==> src/rtl/reg_bank_pkg.sv <==
// Shared constants for the scoreboard register bank: default parameters and FSM encoding.
package reg_bank_pkg;
  localparam int DEF_WIDTH   = 8;
  localparam int DEF_NREGS   = 4;
  localparam int DEF_R0_ZERO = 0;

  localparam logic [0:0] ST_CLEAR = 1'b0;
  localparam logic [0:0] ST_RUN   = 1'b1;
endpackage

==> src/rtl/reg_bank_rdport.sv <==
// One registered read port with write/reserve bypass; output shows post-edge bank contents.
module reg_bank_rdport
  import reg_bank_pkg::*;
#(
  parameter int WIDTH   = DEF_WIDTH,
  parameter int NREGS   = DEF_NREGS,
  parameter int R0_ZERO = DEF_R0_ZERO,
  parameter int AW      = $clog2(DEF_NREGS)
) (
  input  logic                        clock,
  input  logic                        reset,
  input  logic                        zero,
  input  logic [AW-1:0]               addr,
  input  logic [NREGS-1:0][WIDTH-1:0] regs,
  input  logic [NREGS-1:0]            pend,
  input  logic                        we,
  input  logic [AW-1:0]               wr_addr,
  input  logic [WIDTH-1:0]            wr_data,
  input  logic                        rv,
  input  logic [AW-1:0]               rsv_addr,
  output logic [WIDTH-1:0]            rd_data,
  output logic                        rd_pend
);
  logic [WIDTH-1:0] data_nx;
  logic             pend_nx;

  // Addresses with no backing register fall through the loop and read as zero.
  always_comb begin
    data_nx = '0;
    pend_nx = 1'b0;
    for (int i = 0; i < NREGS; i++) begin
      if (addr == AW'(i)) begin
        data_nx = regs[i];
        pend_nx = pend[i];
      end
    end
    if (we && (wr_addr == addr)) begin
      data_nx = wr_data;
      pend_nx = 1'b0;
    end
    if (rv && (rsv_addr == addr)) pend_nx = 1'b1;
    if ((R0_ZERO != 0) && (addr == '0)) begin
      data_nx = '0;
      pend_nx = 1'b0;
    end
  end

  always_ff @(posedge clock) begin
    if (reset || zero) begin
      rd_data <= '0;
      rd_pend <= 1'b0;
    end else begin
      rd_data <= data_nx;
      rd_pend <= pend_nx;
    end
  end
endmodule

==> src/rtl/reg_bank_sb.sv <==
// Register bank with per-register pending (scoreboard) bits and a sequential clear sweep.
// ready=1 means every input sampled at the next edge is acted on; while ready=0 writes/reserves are dropped.
module reg_bank_sb
  import reg_bank_pkg::*;
#(
  parameter int WIDTH   = DEF_WIDTH,
  parameter int NREGS   = DEF_NREGS,
  parameter int R0_ZERO = DEF_R0_ZERO,
  localparam int AW     = $clog2(NREGS)
) (
  input  logic             clock,
  input  logic             reset,
  input  logic             wr_en,
  input  logic [AW-1:0]    wr_addr,
  input  logic [WIDTH-1:0] wr_data,
  input  logic             rsv_en,
  input  logic [AW-1:0]    rsv_addr,
  input  logic [AW-1:0]    rs_addr,
  input  logic [AW-1:0]    rt_addr,
  output logic [WIDTH-1:0] rs_data,
  output logic [WIDTH-1:0] rt_data,
  output logic             rs_pend,
  output logic             rt_pend,
  input  logic             clr_req,
  output logic             ready,
  output logic [0:0]       state_dbg
);
  logic [0:0]                  state;
  logic [AW-1:0]               idx;
  logic [NREGS-1:0][WIDTH-1:0] regs;
  logic [NREGS-1:0]            pend;
  logic                        run, we, rv, rd_zero;

  function automatic logic addr_ok(input logic [AW-1:0] a);
    return (int'(a) < NREGS) && !((R0_ZERO != 0) && (a == '0));
  endfunction

  assign run       = (state == ST_RUN);
  assign ready     = run;
  assign state_dbg = state;
  assign we        = run && wr_en && addr_ok(wr_addr);
  assign rv        = run && rsv_en && addr_ok(rsv_addr);
  // Reads go quiet on any edge whose next state is CLEAR (or that is still sweeping).
  assign rd_zero   = !run || clr_req;

  always_ff @(posedge clock) begin
    if (reset) begin
      state <= ST_CLEAR;
      idx   <= '0;
    end else if (!run) begin
      for (int i = 0; i < NREGS; i++) begin
        if (idx == AW'(i)) begin
          regs[i] <= '0;
          pend[i] <= 1'b0;
        end
      end
      if (int'(idx) == NREGS - 1) begin
        state <= ST_RUN;
        idx   <= '0;
      end else begin
        idx <= idx + AW'(1);
      end
    end else begin
      if (clr_req) begin
        state <= ST_CLEAR;
        idx   <= '0;
      end
      // Reserve is applied after write so a same-cycle write+reserve leaves pend set.
      for (int i = 0; i < NREGS; i++) begin
        if (we && (wr_addr == AW'(i))) begin
          regs[i] <= wr_data;
          pend[i] <= 1'b0;
        end
        if (rv && (rsv_addr == AW'(i))) pend[i] <= 1'b1;
      end
    end
  end

  reg_bank_rdport #(.WIDTH(WIDTH), .NREGS(NREGS), .R0_ZERO(R0_ZERO), .AW(AW)) u_rs (
    .clock(clock), .reset(reset), .zero(rd_zero), .addr(rs_addr), .regs(regs), .pend(pend),
    .we(we), .wr_addr(wr_addr), .wr_data(wr_data), .rv(rv), .rsv_addr(rsv_addr),
    .rd_data(rs_data), .rd_pend(rs_pend)
  );

  reg_bank_rdport #(.WIDTH(WIDTH), .NREGS(NREGS), .R0_ZERO(R0_ZERO), .AW(AW)) u_rt (
    .clock(clock), .reset(reset), .zero(rd_zero), .addr(rt_addr), .regs(regs), .pend(pend),
    .we(we), .wr_addr(wr_addr), .wr_data(wr_data), .rv(rv), .rsv_addr(rsv_addr),
    .rd_data(rt_data), .rd_pend(rt_pend)
  );
endmodule

==> config.mk <==
export PLATFORM = ihp-sg13g2
export DESIGN_NAME = reg_bank_sb
export DESIGN_NICKNAME = d
export VERILOG_FILES = /design/src/rtl/reg_bank_pkg.sv /design/src/rtl/reg_bank_rdport.sv /design/src/rtl/reg_bank_sb.sv
export SDC_FILE = /design/constraint.sdc
export NUM_CORES = 1
export LEC_CHECK = 0
export BUFFER_PORTS_ARGS = -buffer_cell sg13g2_buf_1
export CAP_MARGIN = 20
export CORE_ASPECT_RATIO = 1.75
export CORE_MARGIN = 30
export CORE_UTILIZATION = 28
export CTS_CLUSTER_SIZE = 4
export DETAILED_ROUTE_END_ITERATION = 8
export PLACE_DENSITY_LB_ADDON = 0.25
export SLEW_MARGIN = 10
export SYNTH_ARGS = -nofsm -noshare
export SYNTH_HDL_FRONTEND = slang
export SYNTH_SLANG_ARGS = --single-unit
==> constraint.sdc <==
create_clock -name clock -period 1.4 [get_ports clock]
set_input_delay 0.21 -clock clock [delete_from_list [all_inputs] [get_ports clock]]
set_output_delay 0.21 -clock clock [all_outputs]
set_load 0.01 [all_outputs]
==> out/results.ini, run 1 <==
[yosys]
yosysTopAreaCell = dfrbpq_1
synth-seq-cells = 57
synth_compound_area_share_pct = 5.260
synth_mux_area_share_pct = 23.84
yosysSeqAreaShare_pct = 52.56
synth_top_area_share_pct = 52.56
synthCells = 234
synth-simple-area-share_pct = 12.67
synth_area_sq_um = 5313
avgSynthCellArea_sq_um = 22.70
ys_top_cells_by_area = dfrbpq_1, mux4_1, mux2_1
synth-xor-area-share_pct = 2.186
synth-warning-count = 1
synth_cell_type_count = 28
synth_comb_area_leader = multiplexers

[setup_path]
worst-path-buf-inv = 2
worstSetupPathType = flop to flop
cp_slowest_cell = dfrbpq_1
r2r_setup_slack_ns = 0.25
crit_path_start_kind = flop
reg2regPathDepth = 6
crit-reg2reg-launch = ready
cp_cell_sequence = buf_1 -> nor2b_1 -> a21oi_1 -> nor2_2 -> buf_2 -> mux2_1
critPathArrivalTime_ns = 1.32
worstSetupEndpointType = flop
critPathTopFamily = buffers and inverters
cp.required_ns = 1.57
cp_max_fo = 8
r2r_end = regs[4]
slowest_delay_ns = 0.21

[global_routing]
grt_overflow = 0
grt_pass1_wl_mm = 16.50
antenna_found_initial = 0
grt_pass1_vias = 2152
grt_usage_pct = 4.071
grt_max_degree = 17

[hold_path]
hp-class = input pin to flop
worstHoldPathCells = 3
min_to = u_rs.rd_data[5]
min_from = wr_data[5]

[timing]
fin_tns_setup_ns = 0
clock_skew_ns = 0.005233
hold_viol = 0
setup_viol = 0
min_period_over_period_pct = 82.41
rsz0062_at_grt = no
finalCriticalPeriod_ns = 1.154
clock.fmax_ghz = 0.8667
slew_headroom_pct = 86.69
drv_fanout = 1
tightestPinTransition_ns = 0.3338
slew_viol_final = 0

[run]
maxCapViolations = 0

[detailed_routing]
wl_metal4_um = 32
drt-metal2-wl_mm = 6.063
initialDrtViolationCount = 75
drt_wl_total_mm = 10.86
vias_per_cell = 5.540
route.detailed.drc = 0
num_vias = 2022
metal3_length_mm = 4.762
highest_layer = Metal4
routedWlPerCell_um = 29.75
ant_nets = 0
dr.pass1.iters = 4

[clocking]
cts_resized = 0
clk_latency_ns = 0.30
root_buffer = buf_8
h-tree-depth = 4
cts_max_path_buffers = 2
post-cts-setup-buffers = 0
clock-sinks = 57
cts-hold-fix-buffers = 0
cts_buffers = 17
cts.clk_slew.worst_paths_ns = 0.03
cts_tree = built

[finish]
nets = 381
fin_cells = 365
area_delta_synth_final_pct = 29.37
final_area_sq_um = 6873
antenna_cells = 0
layout-drive-gt1-share_pct = 9.041

[die]
tap_cells = 0
start_util_pct = 28.24
dieHeight_um = 242.2
chipWidth_um = 164.1
die_area_sq_um = 39750
num_io_pins = 41
core.rowCount = 48
core_sq_um = 18810

[place]
gp_congestion = 0.5286
dpl.cell_count = 341
place.port_buffers = 40
place_hpwl_mm = 8.400
place_area_sq_um = 6086

[pwr]
power_density_nw_per_um2 = 723.0
vdd_drop_max_v = 0.005286
power_leakage_nw = 780.7
finalPower_mw = 4.969

[run_status]
failed_checks = fanout limit
status = complete, but fails checks

-- metrics by stage --
step | hold slack [ns] | setup slack (ns) | utilization, %
finish | 0.1157 | 0.2462 | 36.54
global route | 0.1013 | 0.1103 | 36.54
CTS | 0.09819 | 0.2247 | 36.54
detailed placement | 0.3152 | 0.1890 | 32.35
global placement | 0.3068 | 0.1954 | 32.35
floorplan | 0.2857 | 0.3868 | -
-- layout by cell type (no fill, tap or decap) --
master and n:
nor2_2 1, or2_1 2, buf_16 16, buf_1 54, dfrbpq_1 57, nand2b_1 22, buf_2 5, nor2b_2 1
nand3b_1 5, mux4_1 18, nor4_1 1, buf_4 1, nor3_2 2, xnor2_1 4, nand4_1 4, tiehi 57
nand2_1 18, nor2_1 2, buf_8 4, mux2_1 32, nor2b_1 4, nand3_1 2, nor3_1 1, inv_1 11
a21oi_2 3, a21oi_1 21, and2_1 8, xor2_1 4, o21ai_1 5
-- final cells by class --
cell class                 instances  area (sq um)
inverter                           4         21.77
fill                            1202         11940
tie                               57         413.7
clock inverter                     7         38.10
clock buffer                      17         749.3
sequential                        57          2792
timing repair buffer              63         522.5
multi-input combinational        160          2335
-- metal layers --
layer | track usage (%) | vias to the layer above
Metal2 | 10.61 | 909
Metal1 | - | 1105
Metal5 | 0 | -
Metal3 | 6.140 | 8
Metal4 | 0 | 0
-- how the worst max path moves through the flow --
| stage | from | endpoint | slack (ns) | cells after the start |
|---|---|---|---|---|
| CTS | ready | regs[4] | 0.22 | 6 |
| detailed placement | rt_addr[1] | u_rt.rd_pend | 0.19 | 6 |
| floorplan | ready | regs[16] | 0.39 | 4 |
| global placement | rt_addr[1] | u_rt.rd_pend | 0.20 | 6 |
| global route | ready | pend[2] | 0.11 | 6 |
| finish | ready | regs[4] | 0.25 | 6 |
-- Yosys cell counts (all sizes together) --
master / number
xnor2: 4
tiehi: 1
nand2: 18
nand2b: 22
nand3: 2
inv: 4
or2: 2
a21oi: 24
dfrbpq: 57
xor2: 4
mux4: 18
nor3: 3
mux2: 32
and2: 8
buf: 12
nor2b: 5
nand3b: 5
o21ai: 5
nor4: 1
nand4: 4
nor2: 3
-- sequential cells by signal, summed over array words and instances (netlist names) --
signal and cells:
u_rt.rd_data 8, u_rs.rd_pend 1, ready 1, regs 32, idx 2, pend 4
u_rt.rd_pend 1, u_rs.rd_data 8
-- tightest hold or removal path, cell delays in order --
cell     delay [ns]
buf_1          0.07
nand2_1        0.04
a21oi_1        0.05
-- power breakdown --
group / switching (mW) / internal [mW] / total [mW]
Combinational: 0.128 / 0.164 / 0.292
Sequential: 0.0284 / 2.28 / 2.31
Clock: 0.643 / 1.72 / 2.37
-- logic make-up after synthesis --
logic type / count (synthesis)
flops: 57
xor+xnor: 8
buf+inv: 16
simple gates: 73
other cells: 1
compound gates: 29
mux: 50
No activity file was read; power rests on OpenSTA's default activity.
==> run 2, diff against run 1 <==
- clock period: 1.4 -> 0.9 ns (I/O delays scaled with it)
==> out/results.ini, run 2 (synthesis results as in run 1) <==
[clocking]
cts_tree = built
cts_max_path_buffers = 2  ; unchanged
root_buffer = buf_8
clk_latency_ns = 0.30  ; about the same
cts_buffers = 17  ; unchanged
cts.clk_slew.worst_paths_ns = 0.03  ; about the same
h-tree-depth = 4  ; unchanged
clock-sinks = 57  ; unchanged

[pwr]
vdd_drop_max_v = 0.01451  ; +170%
power_leakage_nw = 758.8  ; -2.8%
power_density_nw_per_um2 = 1079  ; +49%
finalPower_mw = 7.909  ; +59%

[finish]
fin_cells = 401  ; +9.9%
final_area_sq_um = 7332  ; +6.7%
largest_register_ff_count = 32  ; unchanged
final_cell_mix = buf_1, tiehi, dfrbpq_1
top_register = regs
antenna_cells = 0  ; unchanged
nets = 409  ; +7.3%
layout-drive-gt1-share_pct = 15.46  ; +6.4 points
nFillCells = 1194  ; -0.67%
top_regs = regs x32, u_rs.rd_data x8, u_rt.rd_data x8
layout_commonest_cell = buf_1
area_delta_synth_final_pct = 38.01

[detailed_routing]
metal3_length_mm = 5.293  ; +11%
wl_metal4_um = 137  ; +330%
drt_wl_total_mm = 11.11  ; +2.3%
ant_nets = 0  ; unchanged
routedWlPerCell_um = 27.71  ; -6.8%
vias_per_cell = 5.377  ; -2.9%
initialDrtViolationCount = 77  ; +2.7%
route.detailed.drc = 0  ; unchanged
num_vias = 2156  ; +6.6%
dr.pass1.iters = 4  ; unchanged
drt-metal2-wl_mm = 5.680  ; -6.3%

[timing]
min_period_over_period_pct = 106.3  ; +24 points
slew_viol_final = 0  ; unchanged
finalCriticalPeriod_ns = 0.9567  ; -0.1971 ns
clock.fmax_ghz = 1.045  ; +21%
tightestPinTransition_ns = 0.1863  ; -0.1474 ns
setup_viol = 50  ; +50
setup_ws_ns = -0.05669  ; -0.3029 ns
drv_fanout = 1  ; unchanged
slew_headroom_pct = 92.57  ; +5.9 points
rsz0062_at_grt = yes
hold_viol = 0  ; unchanged
clock_skew_ns = 0.007634  ; +0.002401 ns
fin_tns_setup_ns = -1.391  ; -1.391 ns

[setup_path]
critPathArrivalTime_ns = 1.13  ; -0.19 ns
crit_path_start_kind = flop
worstSetupEndpointType = flop
r2r_setup_slack_ns = -0.06  ; -0.30 ns
worstSetupPathType = flop to flop
cp_max_fo = 8  ; unchanged
cp.required_ns = 1.07  ; -0.50 ns

[die]
core_sq_um = 18810  ; unchanged
tap_cells = 0  ; unchanged
start_util_pct = 28.24  ; unchanged
num_io_pins = 41  ; unchanged
dieHeight_um = 242.2  ; unchanged
chipWidth_um = 164.1  ; unchanged
core.rowCount = 48  ; unchanged
die_area_sq_um = 39750  ; unchanged

[run_status]
status = complete, but fails checks
failed_checks = fanout limit, setup timing

[global_routing]
grt_usage_pct = 4.088  ; +0.018 points
grt_pass1_vias = 2423  ; +13%
antenna_found_initial = 0  ; unchanged
grt_overflow = 0  ; unchanged
grt_max_degree = 17  ; unchanged
grt_pass1_wl_mm = 16.98  ; +2.9%

[place]
dpl.cell_count = 360  ; +5.6%
place_hpwl_mm = 8.482  ; +0.98%
gp_congestion = 0.5269  ; -0.32%
place.port_buffers = 40  ; unchanged
place_area_sq_um = 6341  ; +4.2%

[run]
maxCapViolations = 0  ; unchanged

[hold_path]
hp-class = input pin to flop

[run 2: layer usage]
| metal | GRT usage [%] | vias up | share of wire [%] |
|---|---|---|---|
| Metal2 | 9.687 | 966 | 51 |
| Metal5 | 0 | - | 0 |
| Metal4 | 0.1473 | 0 | 1.2 |
| Metal1 | - | 1169 | - |
| Metal3 | 6.809 | 21 | 48 |
[run 2: area by class of cell]
type / count / area [sq um] / area share, %
tie cells: 57 / 413.7 / 5.642
repair buffers: 91 / 885.4 / 12.08
clock buffers: 25 / 807.4 / 11.01
multi-input cells: 160 / 2368 / 32.29
flip-flops and latches: 57 / 2798 / 38.16
clock inverters: 7 / 38.10 / 0.5197
inverters: 4 / 21.77 / 0.2970
[run 2: power by group]
group          switching (mW)  internal (mW)
Clock                    1.02           2.78
Combinational           0.212          0.301
Sequential             0.0478           3.55
Total                    1.28           6.63
[run 2: worst paths after layout]
check        startpoint               to  depth (start not counted)
min          wr_data[5]  u_rs.rd_data[5]                          3
max reg2reg       ready          regs[0]                          6
min reg2reg     pend[3]          pend[3]                          2
max               ready          regs[0]                          6
[run 2: what timing repair did]
item / in CTS / in global routing
endpoints found under the setup margin: 55 / 55
setup buffers: 8 / 1
resized for setup: 19 / 1
hold buffers: 0 / 0
pin swaps: 4 / 1
[run 2: worst max-delay path, cell delays in order, from the launching register on]
cell and delay [ns]:
dfrbpq_2 0.20, buf_2 0.10, nor2b_2 0.11, a21oi_2 0.08, nor2_2 0.08, buf_8 0.11, mux2_1 0.17
[run 2: metrics by stage]
stage          setup slack [ns]  hold slack, ns  utilization (%)
3_3_place_gp            -0.1769          0.3059            33.71
5_1_grt                 -0.1094         0.01785            38.98
4_1_cts                -0.06440         0.01622            38.92
3_5_place_dp            -0.1592          0.3073            33.71
2_1_floorplan          -0.04248          0.2338                -
6_report               -0.05669         0.02774            38.98
==> run 3, diff against run 2 <==
- CORE_MARGIN: 30 -> 20
- REMOVE_ABC_BUFFERS: default -> 1
==> out/results.ini, run 3 (synthesis results as in run 1) <==
[die]
core_sq_um = 18420  ; -2.1%
chipWidth_um = 144.1  ; -12%
core.rowCount = 47  ; -2.1%
die_area_sq_um = 32030  ; -19%
start_util_pct = 28.84  ; +0.60 points
dieHeight_um = 222.2  ; -8.3%
num_io_pins = 41  ; unchanged
tap_cells = 0  ; unchanged

[setup_path]
crit_start = ready
worstSetupEndpointType = flop
critPathTopFamily = buffers and inverters
slowest_delay_ns = 0.20  ; about the same
cp.required_ns = 1.08  ; about the same
cp_cell_sequence = buf_8 -> nor2b_2 -> a21oi_2 -> nor2_2 -> buf_8 -> buf_8 -> mux2_1
r2r_setup_slack_ns = -0.13  ; -0.07 ns
reg2regPathDepth = 7  ; +1
worst-path-buf-inv = 3  ; +1
r2r_end = regs[0]
crit_top_cell = buf_8
critPathArrivalTime_ns = 1.21  ; +0.08 ns
worstSetupPathType = flop to flop
cp_max_fo = 7  ; -1
crit_path_start_kind = flop
cp_slowest_cell = dfrbpq_2
crit-reg2reg-launch = ready

[detailed_routing]
routedWlPerCell_um = 26.34  ; -4.9%
vias_per_cell = 5.241  ; -2.5%
route.detailed.drc = 0  ; unchanged
num_vias = 2175  ; +0.88%
ant_nets = 0  ; unchanged
initialDrtViolationCount = 86  ; +12%
drt_wl_total_mm = 10.93  ; -1.6%
dr.pass1.iters = 4  ; unchanged

[place]
gp_congestion = 0.5104  ; -3.1%
place_hpwl_mm = 8.205  ; -3.3%
place.port_buffers = 40  ; unchanged

[finish]
top_register = regs
antenna_cells = 0  ; unchanged
area_delta_synth_final_pct = 47.54
layout_commonest_cell = buf_1
nets = 431  ; +5.4%
final_cell_mix = buf_1, tiehi, dfrbpq_1
top_regs = regs x32, u_rs.rd_data x8, u_rt.rd_data x8
nFillCells = 1137  ; -4.8%
layout-drive-gt1-share_pct = 25.06  ; +9.6 points
largest_register_ff_count = 32  ; unchanged

[timing]
whs_ns = 0.04574  ; +0.01801 ns
clock.fmax_ghz = 0.9748  ; -6.7%
setup_ws_ns = -0.1258  ; -0.06915 ns
drv_fanout = 1  ; unchanged
rsz0062_at_grt = yes
fin_tns_setup_ns = -3.137  ; -1.746 ns
setup_viol = 51  ; +2.0%
slew_viol_final = 0  ; unchanged
tightestPinTransition_ns = 0.2007  ; +0.01439 ns
clock_skew_ns = 0.02478  ; +0.01714 ns
min_period_over_period_pct = 114.0  ; +7.7 points
hold_viol = 0  ; unchanged
slew_headroom_pct = 91.99  ; -0.57 points
finalCriticalPeriod_ns = 1.026  ; +0.06915 ns

[pwr]
power_leakage_nw = 711.9  ; -6.2%
finalPower_mw = 7.862  ; -0.59%
power_density_nw_per_um2 = 1003  ; -7.0%
vdd_drop_max_v = 0.01337  ; -7.9%

[hold_path]
hp-class = input pin to flop
min_to = u_rs.rd_data[6]
min_from = wr_data[6]
worstHoldPathCells = 3  ; unchanged

[run_status]
status = complete, but fails checks
failed_checks = fanout limit, setup timing

[run]
maxCapViolations = 0  ; unchanged

[clocking]
cts_tree = built
clk_latency_ns = 0.30  ; about the same
cts_max_path_buffers = 2  ; unchanged
cts_buffers = 17  ; unchanged
clock-sinks = 57  ; unchanged
root_buffer = buf_8
h-tree-depth = 4  ; unchanged
cts.clk_slew.worst_paths_ns = 0.03  ; about the same

[global_routing]
grt_pass1_vias = 2202  ; -9.1%
grt_usage_pct = 4.808  ; +0.72 points
grt_overflow = 0  ; unchanged
grt_max_degree = 17  ; unchanged
antenna_found_initial = 0  ; unchanged
grt_pass1_wl_mm = 15.93  ; -6.2%

## run 3: changes by cell type in the layout (fill, tap and decap cells not counted), moves of 5 or more
cell           change
nand2_2           +12
a21oi_2           +12
buf_1              -6
dlygate4sd3_1      +5
nand2_1           -12
buf_8              +9
a21oi_1           -12
## run 3: repair_timing
action                     4_1_cts  5_1_grt
setup buffers                    4       22
setup endpoints to repair       56       55
hold endpoints to repair         0        9
resized for setup               25       49
pin swaps                        4       19
hold buffers                     0        5
## run 3: worst max path at each step
stage                      endpoint  slack [ns]  cells past startpoint
global route               regs[27]       -0.25                      5
global placement    u_rt.rd_data[3]       -0.13                      6
CTS                         regs[3]       -0.08                      6
floorplan           u_rt.rd_data[0]       -0.29                      4
finish                      regs[0]       -0.13                      7
detailed placement  u_rs.rd_data[3]       -0.14                      6
## run 3: where the power goes
| group | total (mW) | switching [mW] | internal (mW) |
|---|---|---|---|
| Combinational | 0.602 | 0.236 | 0.366 |
| Clock | 3.66 | 0.982 | 2.68 |
| Sequential | 3.60 | 0.0439 | 3.55 |
## run 3: final cells by class
type	instances	area (sq um)	area share [%]
repair buffers	113	1326	16.92
flip-flops and latches	57	2798	35.69
clock buffers	17	749.3	9.560
multi-input cells	160	2491	31.78
clock inverters	7	38.10	0.4861
tie cells	57	413.7	5.278
inverters	4	21.77	0.2778
## run 3: stage by stage
stage          setup WS, ns  cell area [sq um]  instances  utilization [%]
2_1_floorplan       -0.2922               5563        278                -
6_report            -0.1258               7838        415            42.55
4_1_cts            -0.08330               7412        396            40.24
5_1_grt             -0.2497               7838        415            42.55
3_5_place_dp        -0.1404               6472        369            35.14
3_3_place_gp        -0.1321               6472        369            35.14
## run 3: per-layer routing
layer / GRT usage, % / vias to the layer above / wire (um)
Metal1: - / 1215 / -
Metal2: 13.71 / 941 / 6570
Metal3: 6.537 / 19 / 4203
Metal4: 0 / 0 / 158
Metal5: 0 / - / 0
## run 3: worst min-delay path: cells and delay by family
kind	cells	cell delay (ns)
buffers and inverters	1	0.08
AND/OR/NAND/NOR	1	0.04
AO/OA/AOI/OAI	1	0.05
